### config.mk
export PLATFORM = asap7
export DESIGN_NAME = mealy_word_collector
export DESIGN_NICKNAME = d
export VERILOG_FILES = /design/src/rtl/mealy_word_collector.sv
export SDC_FILE = /design/constraint.sdc
export NUM_CORES = 1
export LEC_CHECK = 0
export BUFFER_PORTS_ARGS = -buffer_cell BUFx3_ASAP7_75t_R
export CORE_ASPECT_RATIO = 1.25
export CORE_MARGIN = 2
export CORE_UTILIZATION = 60
export CORNER = TC
export CTS_BUF_LIST = BUFx16f_ASAP7_75t_R
export DETAILED_ROUTE_END_ITERATION = 10
export PLACE_DENSITY = 0.84
export SLEW_MARGIN = 0
export SYNTH_ARGS = -nofsm -noshare
export SYNTH_HDL_FRONTEND = slang
export SYNTH_SLANG_ARGS = --single-unit
### constraint.sdc
# times in ps, capacitances in fF
create_clock -name C -period 540 [get_ports C]
set_clock_uncertainty 20 [all_clocks]
set_input_delay 27 -clock C [delete_from_list [all_inputs] [get_ports C]]
set_output_delay 27 -clock C [all_outputs]
set_load 2 [all_outputs]
### src/rtl/mealy_word_collector.sv
`default_nettype none
// ============================================================================
//  Module   : mealy_word_collector
//  Purpose  : Assembles WIDTH serial bits (strobe R, value Y) from the Mealy
//             S/D decoder into a parallel word and hands it downstream over a
//             Valid/Ready handshake. It also flags dropped words (Overrun)
//             and partial words abandoned after an inter-bit idle period
//             (TimeoutErr) so that system control can resynchronise the link.
//  Revision : 1.0 - initial release
// ----------------------------------------------------------------------------
//  Parameters
//    WIDTH    bits per assembled word (2..32)
//    TIMEOUT  idle cycles allowed between bits of one word; 0 disables
//    TW       timer width, 2**TW > TIMEOUT
//  Ports
//    C           in   1       clock, rising edge
//    sR          in   1       synchronous reset, active-high
//    R           in   1       bit strobe, one bit accepted per high cycle
//    Y           in   1       bit value, only looked at when R=1
//    Ready       in   1       downstream accepts Word this cycle
//    Word        out  WIDTH   assembled word, stable while Valid=1
//    Valid       out  1       Word holds an unconsumed word
//    BitCnt      out  clog2+1 bits in the current partial word
//    Overrun     out  1       sticky: a completed word was dropped
//    TimeoutErr  out  1       one-cycle pulse: a partial word was discarded
//  Build option
//    MEALY_COLLECT_MSB_FIRST_EN  defined: MSB-first assembly (first bit ends
//                                in Word[WIDTH-1]); undefined: LSB-first.
// ============================================================================
module mealy_word_collector #(
   parameter int WIDTH   = 8,
   parameter int TIMEOUT = 16,
   parameter int TW      = 5
) (
   input  logic                     C,
   input  logic                     sR,
   input  logic                     R,
   input  logic                     Y,
   input  logic                     Ready,
   output logic [WIDTH-1:0]         Word,
   output logic                     Valid,
   output logic [$clog2(WIDTH):0]   BitCnt,
   output logic                     Overrun,
   output logic                     TimeoutErr
);

   localparam int BW = $clog2(WIDTH) + 1;

   // Count value at which the next accepted bit completes the word.
   localparam logic [BW-1:0] c_lastCnt  = BW'(WIDTH - 1);
   localparam logic [BW-1:0] c_oneCnt   = BW'(1);
   // Timeout fires on the idle edge that would bring the timer to TIMEOUT.
   localparam logic          c_toEn     = (TIMEOUT != 0);
   localparam logic [TW-1:0] c_toLast   = TW'((TIMEOUT > 0) ? (TIMEOUT - 1) : 0);
   localparam logic [TW-1:0] c_timerOne = TW'(1);

   typedef enum logic [0:0] {
      IDLE    = 1'b0,
      COLLECT = 1'b1
   } state_e;

   state_e            r_state,      w_stateNext;
   logic [WIDTH-1:0]  r_shiftReg,   w_shiftNext;
   logic [BW-1:0]     r_bitCnt,     w_bitCntNext;
   logic [TW-1:0]     r_timer,      w_timerNext;
   logic [WIDTH-1:0]  r_word,       w_wordNext;
   logic              r_valid,      w_validNext;
   logic              r_overrun,    w_overrunNext;
   logic              r_timeoutErr, w_timeoutNext;

   logic [WIDTH-1:0]  w_shifted;
   logic              w_complete;
   logic              w_xfer;

   // Shift register contents with Y inserted. Only registered on edges where
   // R=1, so an X on Y while R=0 never reaches state.
`ifdef MEALY_COLLECT_MSB_FIRST_EN
   assign w_shifted = {r_shiftReg[WIDTH-2:0], Y};
`else
   assign w_shifted = {Y, r_shiftReg[WIDTH-1:1]};
`endif

   assign w_xfer = r_valid & Ready;

   // ------------------------------------------------------------------
   // Next-state, collection datapath and output-register handshake
   // ------------------------------------------------------------------
   always_comb begin
      w_stateNext   = r_state;
      w_shiftNext   = r_shiftReg;
      w_bitCntNext  = r_bitCnt;
      w_timerNext   = r_timer;
      w_wordNext    = r_word;
      w_validNext   = r_valid;
      w_overrunNext = r_overrun;
      w_timeoutNext = 1'b0;
      w_complete    = 1'b0;

      case (r_state)
         IDLE: begin
            // Timer is idle here; it only runs inside a partial word.
            w_timerNext = '0;
            if (R) begin
               w_shiftNext  = w_shifted;
               w_bitCntNext = c_oneCnt;
               w_stateNext  = COLLECT;
            end
         end

         COLLECT: begin
            if (R) begin
               w_timerNext = '0;
               if (r_bitCnt == c_lastCnt) begin
                  // Last bit: the finished word is w_shifted itself.
                  w_complete   = 1'b1;
                  w_shiftNext  = '0;
                  w_bitCntNext = '0;
                  w_stateNext  = IDLE;
               end else begin
                  w_shiftNext  = w_shifted;
                  w_bitCntNext = r_bitCnt + c_oneCnt;
               end
            end else if (c_toEn && (r_timer == c_toLast)) begin
               w_shiftNext   = '0;
               w_bitCntNext  = '0;
               w_timerNext   = '0;
               w_timeoutNext = 1'b1;
               w_stateNext   = IDLE;
            end else if (c_toEn) begin
               w_timerNext = r_timer + c_timerOne;
            end
         end

         default: begin
            w_stateNext  = IDLE;
            w_shiftNext  = '0;
            w_bitCntNext = '0;
            w_timerNext  = '0;
         end
      endcase

      // A completed word may take the output register when it is empty or
      // is being emptied on this very edge; otherwise the new word is lost.
      if (w_complete && (!r_valid || w_xfer)) begin
         w_wordNext  = w_shifted;
         w_validNext = 1'b1;
      end else if (w_complete) begin
         w_overrunNext = 1'b1;
      end else if (w_xfer) begin
         w_validNext = 1'b0;
      end
   end

   // ------------------------------------------------------------------
   // State register
   // ------------------------------------------------------------------
   always_ff @(posedge C) begin
      if (sR) begin
         r_state      <= IDLE;
         r_shiftReg   <= '0;
         r_bitCnt     <= '0;
         r_timer      <= '0;
         r_word       <= '0;
         r_valid      <= 1'b0;
         r_overrun    <= 1'b0;
         r_timeoutErr <= 1'b0;
      end else begin
         r_state      <= w_stateNext;
         r_shiftReg   <= w_shiftNext;
         r_bitCnt     <= w_bitCntNext;
         r_timer      <= w_timerNext;
         r_word       <= w_wordNext;
         r_valid      <= w_validNext;
         r_overrun    <= w_overrunNext;
         r_timeoutErr <= w_timeoutNext;
      end
   end

   assign Word       = r_word;
   assign Valid      = r_valid;
   assign BitCnt     = r_bitCnt;
   assign Overrun    = r_overrun;
   assign TimeoutErr = r_timeoutErr;

endmodule
`default_nettype wire

==> results.md, run 1 <==
* Post-Route WL at approximately 290 um
* Sequential area share after synthesis at around 47%
* Syn nets at ~130
* Synthesized area at between 15 and 20 um2
* Final Power at 0.131 mW
* Arrival time worst endpoint at 262 ps
* Critical Path Fanout Max at 16
* Adder-Cell Fraction of Synth Area at 0%
* Switching share of power at around a fifth
* Mean Syn Cell Area at roughly 0.14 um2
* CTS Sinks at 28
* Die height at 10.0 um
* Drt wl/cell at approximately 1.5 um
* Fin nets at ~150
* Most frequent cells in the layout: 28 x DFFHQNx1, 20 x INVx1, 20 x OR3x1
* Cell area after layout at approximately 21 um2
* Largest family of logic cells by synthesized area: simple AND/OR/NAND/NOR gates
* Synth Warn # at 1
* First-pass GRT wire length at about 490 um
* HP Class: in -> reg
* Global-route usage over all layers at under 10%
* Dpl ws at about 280 ps
* Worst Reg-to-Reg Cells at 4
* Worst slew pin tran at ~72 ps
* Reg2reg start: r_state$_SDFF_PP0_
* Compound-Gate Fraction of Synth Area at between 10% and 20%
* Dpl hpwl at 214 um
* DRT iter0 DRCs at 46
* Detailed-route DRC error count at 0
* CTS tree: done
* Pleak at between 20 and 25 nW
* Grt ovf at 0
* Core box area at 26.9 um2
* Clock share of power at a little under half
* IO buf count at 19
* IR drop worst, VDD at roughly 0.0049 V
* Total die area at approximately 89 um2
* Clock slew at reported path FFs at 15 ps
* Setup_tns at 0 ps
* Ant diodes at 0
* Crit path launch: r_state$_SDFF_PP0_
* Clock root buffer: BUFx16f
* Setup violators final at 0
* Final Hold Viols at 0
* Vias at 1150
* Postcts setup bufs at 0
* Setup slack, reg-to-reg at approximately 290 ps
* Register bit count reported by yosys at 28
* Final hold slack at approximately 1.8 ps
* Power Dens Cells at around 6200 nW/um2
* Inserted Clock Buffers at 3
* Min Tclk post-route at ~250 ps
* Max Freq at roughly 4000 MHz
* Die width at around 8.8 um
* Commonest non-fill, non-tap cell in the layout: DFFHQNx1
* Post-synthesis xor/xnor area fraction at 1.83%
* Row Count at 21
* Netlist cell types at 24
* Initial core utilization at 65.0%
* CTS H-tree lvls at 1
* Largest net degree at the start of global routing at 17
* Status: completed
* Cells after Synth at around 130
* P&R area growth vs syn at 20.3%
* Period utilization at between 40 and 50%
* Relative slew slack at 77.4%
* Crit path to: Word[7]$_SDFFE_PP0P_
* Critical path startpoint category: register
* GPL Wtd Cong at 0.504
* Fin worst setup slack at between 200 and 300 ps
* Final antenna-violating net count at 0
* NetSw at 0.0266 mW
* DR pass1 iterations at 2
* Clk Latency, worst-skew pair at roughly 39 ps
* Max Cap Viol at 0
* Share of layout cells above drive strength 1 at approximately a third
* Critical path type: reg -> reg
* Post-CTS sizing at 0
* Gate power share at about 4.8%
* Reg2reg end: Word[7]$_SDFFE_PP0P_
* Fill cell count at between 100 and 150
* Number of vias per cell at around 6
* Worst endpoint required time at 548 ps
* RSZ-0062 raised after global routing: no
* Maximum buffer depth of the clock tree at 2
* I/O pin count at 20
* Cell-internal power at 0.105 mW
* Simple-Gate Fraction of Synth Area at 27.0%
* Vias in the first global route at ~1100
* Sequential share of power at 48.6%
* Setup crit end kind: register
* Placement Cell Area at 20.0 um2
* Pins Over Slew Limit at 0
worst min-delay path by stage:
stage                     startpoint                         end  slack (ps)  depth (start not counted)
3_5_place_dp   r_timer[4]$_SDFF_PP0_       TimeoutErr$_SDFF_PP0_          34                          1
5_1_grt                        Ready          Valid$_SDFFE_PP0P_           1                          3
4_1_cts                        Ready          Valid$_SDFFE_PP0P_           1                          3
3_3_place_gp   r_timer[4]$_SDFF_PP0_       TimeoutErr$_SDFF_PP0_          34                          1
2_1_floorplan                      Y  r_shiftReg[7]$_SDFFE_PP0P_          24                          3
6_report                       Ready          Valid$_SDFFE_PP0P_           2                          3
power by group through the flow:
stage / combinational [mW] / clock (mW) / sequential [mW]
floorplan: 0.00481 / 0 / 0.0654
global placement: 0.00610 / 0 / 0.0655
detailed placement: 0.00615 / 0 / 0.0655
CTS: 0.00632 / 0.0618 / 0.0640
global route: 0.00663 / 0.0639 / 0.0638
finish: 0.00632 / 0.0613 / 0.0638
flip-flops by register name, indices dropped and copies added (netlist names):
name        cells
BitCnt          4
Overrun         1
TimeoutErr      1
Valid           1
Word            8
r_shiftReg      7
r_state         1
r_timer         5
logic make-up after synthesis:
logic type      after synthesis
buf+inv                      26
flops                        28
xor+xnor                      2
compound gates               26
simple gates                 47
critical path, cell delays in order (launching register included):
cell	delay (ps)
DFFHQNx1	76
INVx2	26
AND5x2	67
AND2x2	32
OA21x2	21
Yosys cell counts, drive strengths merged:
cell type | instances | area [um2]
AND2 | 3 | 0.262
INV | 21 | 0.933
AO21 | 1 | 0.0875
DFFHQN | 28 | 8.16
OR3 | 20 | 1.75
AND4 | 1 | 0.102
AND3 | 6 | 0.525
NAND2 | 8 | 0.700
NOR2 | 2 | 0.175
OR2 | 1 | 0.0875
BUF | 5 | 0.437
OR4 | 2 | 0.219
XOR2 | 1 | 0.160
XNOR2 | 1 | 0.160
OA211 | 10 | 1.17
AND5 | 1 | 0.292
NOR3 | 3 | 0.612
OA21 | 5 | 0.510
OAI21 | 1 | 0.117
AOI21 | 9 | 1.05
through the flow:
stage | util (%) | std cells
finish | 78.2 | 190
global route | 78.2 | 190
CTS | 78.2 | 190
detailed placement | 74.1 | 185
global placement | 74.1 | 185
floorplan | - | 129
layout make-up:
cell class	instances	area (um2)	area share, %
Clock buffer	3	0.962	4.57
Tap cell	42	1.22	5.81
Clock inverter	1	0.0729	0.346
Multi-Input combinational cell	75	7.98	37.9
Sequential cell	28	8.16	38.8
Inverter	21	0.933	4.43
Timing Repair Buffer	20	1.74	8.24
metal layers:
metal	wire, um	vias to the layer above	track usage (%)
M2	102	611	8.30
M6	0	0	0
M5	10	0	1.86
M1	-	472	-
M7	0	-	0
M4	32	11	1.93
M3	139	56	8.35
timing repair:
item | CTS | global route
endpoints found under the setup margin | 0 | 0
hold endpoints to repair | 9 | 0
hold buffers | 1 | 0
No activity file was read; power rests on OpenSTA's default activity.
==> run 2, diff against run 1 <==
--- a/config.mk
+++ b/config.mk
@@ -8,11 +8,11 @@
 export BUFFER_PORTS_ARGS = -buffer_cell BUFx3_ASAP7_75t_R
 export CORE_ASPECT_RATIO = 1.25
 export CORE_MARGIN = 2
-export CORE_UTILIZATION = 60
+export CORE_UTILIZATION = 50
 export CORNER = TC
 export CTS_BUF_LIST = BUFx16f_ASAP7_75t_R
 export DETAILED_ROUTE_END_ITERATION = 10
-export PLACE_DENSITY = 0.84
+export PLACE_DENSITY = 0.75
 export SLEW_MARGIN = 0
 export SYNTH_ARGS = -nofsm -noshare
 export SYNTH_HDL_FRONTEND = slang
==> constraint.sdc (replaced) <==
# times in ps, capacitances in fF
create_clock -name C -period 234 [get_ports C]
set_clock_uncertainty 20 [all_clocks]
set_input_delay 11.7 -clock C [delete_from_list [all_inputs] [get_ports C]]
set_output_delay 11.7 -clock C [all_outputs]
set_load 2 [all_outputs]
==> run 2 against run 1 <==
  * First-iteration DRC count fell by 43%
  * Highest routed layer unchanged
  * Clock power is 130% higher
  * Largest power group unchanged
  * Non-clock buffer count up 15
  * Global-route usage decreased by 0.24 points
  * Via count rose by 2.5%
  * Final area rose by 6.8%
  * Sequential power increased by 130%
  * Register-to-register slack lost 280 ps
  * Largest cell class unchanged
  * Combinational power rose to 3.1 times the previous value
  * Final cell count up 10%
  * Sequential share of layout area decreased by 2.4 points
  * Sequential cell count did not move
==> results.md, run 2 (same netlist as run 1, synthesis figures left out) <==
* First-pass GRT wire length at 513 um
* IR drop worst, VDD at between 0.01 and 0.015 V
* Dpl hpwl at between 200 and 250 um
* Global-route usage over all layers at ~4%
* P&R area growth vs syn at 28.5%
* I/O pin count at 20
* Setup slack, reg-to-reg at roughly 1.3 ps
* Drt wl/cell at between 1 and 1.5 um
* Pins Over Slew Limit at 0
* Period utilization at between 90% and 100%
* Final antenna-violating net count at 0
* Vias at 1179
* Hold path cells at 5
* CTS Sinks at 28
* Relative slew slack at 84.8%
* Largest net degree at the start of global routing at 16
* Final Hold Viols at 0
* Final core utilization at between 60% and 70%
* Fin worst setup slack at about 1.3 ps
* Vias in the first global route at ~1100
* Pleak at roughly 23 nW
* Placement Cell Area at about 21 um2
* Row Count at 23
* Worst slew pin tran at around 49 ps
* Setup violators final at 0
* Worst Reg-to-Reg Cells at 4
* Power Dens Cells at 13600 nW/um2
* Ant diodes at 0
* Setup_tns at 0 ps
* Post-CTS sizing at 0
* Clk Latency, worst-skew pair at ~38 ps
* Initial core utilization at about 54%
* Commonest non-fill, non-tap cell in the layout: BUFx3
* IO buf count at 19
* Max Freq at 4300 MHz
* Total die area at between 90 and 100 um2
* CTS H-tree lvls at 1
* Most frequent cells in the layout: 29 x BUFx3, 27 x DFFHQNx1, 20 x INVx1, 20 x OR3x1, 10 x OA211x2
* Critical path type: reg -> reg
* Dpl ws at ~3.6 ps
* Worst endpoint required time at between 200 and 250 ps
* Max reg flops at 8
* DRT iter0 DRCs at 26
* Detailed-route DRC error count at 0
* Cell area after layout at 22.5 um2
* Inserted Clock Buffers at 3
* Clock root buffer: BUFx16f
* Max Cap Viol at 0
* Worst-path cell chain: OR4x2 -> OA21x2 -> OR3x1 -> OA211x2
* DR pass1 iterations at 2
* Critical Path Fanout Max at 6
* Maximum buffer depth of the clock tree at 2
* Min Tclk post-route at between 200 and 250 ps
* Post-Route WL at between 300 and 400 um
* CTS tree: done
* Core box area at around 33 um2
* Clock slew at reported path FFs at 12 ps
* Status: completed
* HP Class: in -> reg
* Grt ovf at 0
* Setup crit end kind: register
* Fill cell count at 184
* Share of layout cells above drive strength 1 at between 30% and 40%
* Final hold slack at approximately 4.3 ps
* Die width at just over 9 um
* RSZ-0062 raised after global routing: no
* Arrival time worst endpoint at around 250 ps
* GPL Wtd Cong at between 0.5 and 0.6
* Number of vias per cell at around 5.6
* Slowest cell on crit path: OR4x2
* Critical path startpoint category: register
* Die height at between 10 and 15 um
* Critical path's largest stage delay at about 60 ps
* Fin nets at between 150 and 200
==> run 2: changes by cell type in the layout (fill, tap and decap cells not counted) <==
| cell | before | now |
|---|---|---|
| DFFHQNx2 | 0 | 1 |
| INVx3 | 1 | 0 |
| BUFx2 | 1 | 5 |
| DFFHQNx1 | 28 | 27 |
| BUFx3 | 19 | 29 |
| INVx2 | 1 | 2 |
| BUFx6f | 0 | 1 |
==> run 2: final timing paths <==
check                                            from                          to
worst max register to register  r_timer[2]$_SDFF_PP0_      BitCnt[0]$_SDFFE_PP0P_
worst min register to register  r_timer[4]$_SDFF_PP0_       TimeoutErr$_SDFF_PP0_
worst min-delay path                                Y  r_shiftReg[7]$_SDFFE_PP0P_
worst max-delay path            r_timer[2]$_SDFF_PP0_      BitCnt[0]$_SDFFE_PP0P_
==> run 2: metrics by stage <==
step | power [mW] | std cells
2_1_floorplan | 0.162 | 129
5_1_grt | 0.311 | 209
6_report | 0.306 | 209
3_3_place_gp | 0.168 | 200
4_1_cts | 0.307 | 209
3_5_place_dp | 0.169 | 200
==> run 2: report_power, final <==
part / switching, mW / internal [mW]
combinational: 0.0102 / 0.00934
clock: 0.0496 / 0.0901
sequential: 0.00158 / 0.145
total: 0.0614 / 0.244
==> run 2: per-layer routing <==
layer,routed length (um),up-vias,share of wire [%],global-route usage (%)
M1,-,501,-,-
M2,120,626,39,7.82
M3,155,42,50,8.04
M4,24,10,7.8,1.79
M5,9,0,2.9,1.53
M6,0,0,0,0
M7,0,-,0,0
==> run 2: final cells by class <==
type / instances / area [um2] / share of cell area, %
repair buffers: 35 / 3.05 / 13.5
clock inverters: 1 / 0.0583 / 0.259
well taps: 46 / 1.34 / 5.96
flip-flops and latches: 28 / 8.18 / 36.4
clock buffers: 3 / 0.962 / 4.28
inverters: 21 / 0.933 / 4.15
multi-input cells: 75 / 7.98 / 35.5
==> run 2: worst max-delay path: cells and delay by family, from the launching register on <==
family,cells,cell delay [ps]
simple gates,2,88
compound gates,2,66
flops,1,54
==> run 2: repair_timing <==
| item | 4_1_cts | 5_1_grt |
|---|---|---|
| setup buffers | 0 | 0 |
| hold buffers | 5 | 0 |
| hold endpoints to repair | 11 | 0 |
==> run 3, diff against run 2 <==
--- a/config.mk
+++ b/config.mk
@@ -13,6 +13,7 @@
 export CTS_BUF_LIST = BUFx16f_ASAP7_75t_R
 export DETAILED_ROUTE_END_ITERATION = 10
 export PLACE_DENSITY = 0.75
+export SETUP_SLACK_MARGIN = 5.0
 export SLEW_MARGIN = 0
 export SYNTH_ARGS = -nofsm -noshare
 export SYNTH_HDL_FRONTEND = slang
==> run 3 against run 2 <==
  * Routed wire length grew 0.97%
  * Power is 0.50% higher
  * Largest cell class unchanged
  * Non-clock buffer count increased by 4
==> results.md, run 3 (same netlist as run 1, synthesis figures left out) <==
* Commonest non-fill, non-tap cell in the layout: BUFx3
* IR drop worst, VDD at ~0.011 V
* Worst slew pin tran at around 50 ps
* Max Freq at 4320 MHz
* First-pass GRT wire length at approximately 540 um
* Clk Latency, worst-skew pair at 37 ps
* RSZ-0062 raised after global routing: yes
* Status: completed
* Global-route usage over all layers at between 4 and 5%
* Final Hold Viols at 0
* CTS H-tree lvls at 1
* Grt ovf at 0
* Core box area at 32.5 um2
* Number of vias per cell at 5.62
* M4 Wirelength at approximately 21 um
* GPL Wtd Cong at approximately 0.5
* Fin nets at approximately 170
* Share of layout cells above drive strength 1 at roughly two fifths
* I/O pin count at 20
* Critical Path Fanout Max at 5
* CTS tree: done
* Row Count at 23
* Total die area at slightly below 100 um2
* Highest metal used: M5
* DRT iter0 DRCs at 6
* Setup violators final at 0
* Min Tclk post-route at 232 ps
* Vias at 1197
* CTS Sinks at 28
* Dpl hpwl at 233 um
* Critical path startpoint category: register
* Detailed-route DRC error count at 0
* Max reg flops at 8
* Largest net degree at the start of global routing at 17
* Setup_tns at 0 ps
* DR pass1 iterations at 2
* Sequential share of power at approximately 48%
* M3 wire len at 164 um
* Switching share of power at slightly above 20%
* Die width at about 9.3 um
* Cell-internal power at between 0.2 and 0.25 mW
* Cell area after layout at between 20 and 25 um2
* Max Cap Viol at 0
* Drt wl/cell at ~1.5 um
* HP Class: in -> reg
* Pleak at ~23 nW
* Final antenna-violating net count at 0
* Setup crit end kind: register
* Arrival time worst endpoint at between 200 and 250 ps
* P&R area growth vs syn at 30.5%
* Ant diodes at 0
* Inserted Clock Buffers at 3
* IO buf count at 19
* Maximum buffer depth of the clock tree at 2
* Power Dens Cells at 13500 nW/um2
* Period utilization at 99.0%
* M2 WL at 120 um
* Critical path type: reg -> reg
* Placement Cell Area at 21.1 um2
* Relative slew slack at a little over four fifths
* Gate power share at 6.4%
* Pins Over Slew Limit at 0
* Post-CTS sizing at 0
* Die height at between 10 and 15 um
* Initial core utilization at a little over half
* NetSw at roughly 0.062 mW
* Vias in the first global route at ~1200
* Clock root buffer: BUFx16f
* Setup slack, reg-to-reg at about 2.3 ps
* Clock share of power at about 46%
* Post-Route WL at about 310 um
* Clock slew at reported path FFs at between 10 and 15 ps
* Most frequent cells in the layout: 32 x BUFx3, 27 x DFFHQNx1, 20 x INVx1, 20 x OR3x1, 10 x OA211x2
* Worst endpoint required time at ~250 ps
run 3: through the flow:
stage	instances	utilization [%]	total power, mW	worst slack, ps	hold WS (ps)
6_report	213	70.2	0.307	2.30	5.20
5_1_grt	213	70.2	0.313	-0.103	7.26
4_1_cts	210	69.5	0.308	3.06	5.17
3_5_place_dp	200	64.9	0.168	4.94	26.1
3_3_place_gp	200	64.9	0.168	7.36	25.4
2_1_floorplan	129	-	0.162	-6.55	8.99
run 3: path summary, 6_finish.rpt:
path | depth (start not counted) | from | end
setup / recovery | 4 | r_timer[3]$_SDFF_PP0_ | BitCnt[0]$_SDFFE_PP0P_
hold reg to reg | 1 | r_timer[4]$_SDFF_PP0_ | TimeoutErr$_SDFF_PP0_
hold / removal | 5 | Y | r_shiftReg[7]$_SDFFE_PP0P_
setup reg to reg | 4 | r_timer[3]$_SDFF_PP0_ | BitCnt[0]$_SDFFE_PP0P_
run 3: power by group through the flow:
| stage | Sequential (mW) | Combinational [mW] | Clock (mW) |
|---|---|---|---|
| detailed placement | 0.150 | 0.0182 | 0 |
| floorplan | 0.151 | 0.0111 | 0 |
| global route | 0.147 | 0.0207 | 0.146 |
| CTS | 0.147 | 0.0197 | 0.142 |
| finish | 0.147 | 0.0196 | 0.141 |
| global placement | 0.150 | 0.0180 | 0 |
run 3: area by class of cell:
| class | count | area (um2) |
|---|---|---|
| Fill cell | 178 | 9.68 |
| Sequential cell | 28 | 8.18 |
| Multi-Input combinational cell | 75 | 7.98 |
| Timing Repair Buffer | 39 | 3.38 |
| Tap cell | 46 | 1.34 |
| Clock buffer | 3 | 0.962 |
| Inverter | 21 | 0.933 |
| Clock inverter | 1 | 0.0729 |
run 3: repair_timing:
action	4_1_cts	5_1_grt
gates cloned	0	1
setup buffers	1	2
setup endpoints to repair	1	13
pin swaps	1	3
hold endpoints to repair	11	0
hold buffers	5	0
run 3: critical path: stages (launching register included):
cell,delay (ps)
DFFHQNx1,53
OR4x2,60
OA21x2,30
OR3x1,27
OA211x2,35
run 3: routing by layer:
layer	up-vias	GRT usage [%]
M1	509	-
M7	-	0
M6	0	0
M3	47	8.62
M4	10	1.79
M2	631	8.11
M5	0	1.03
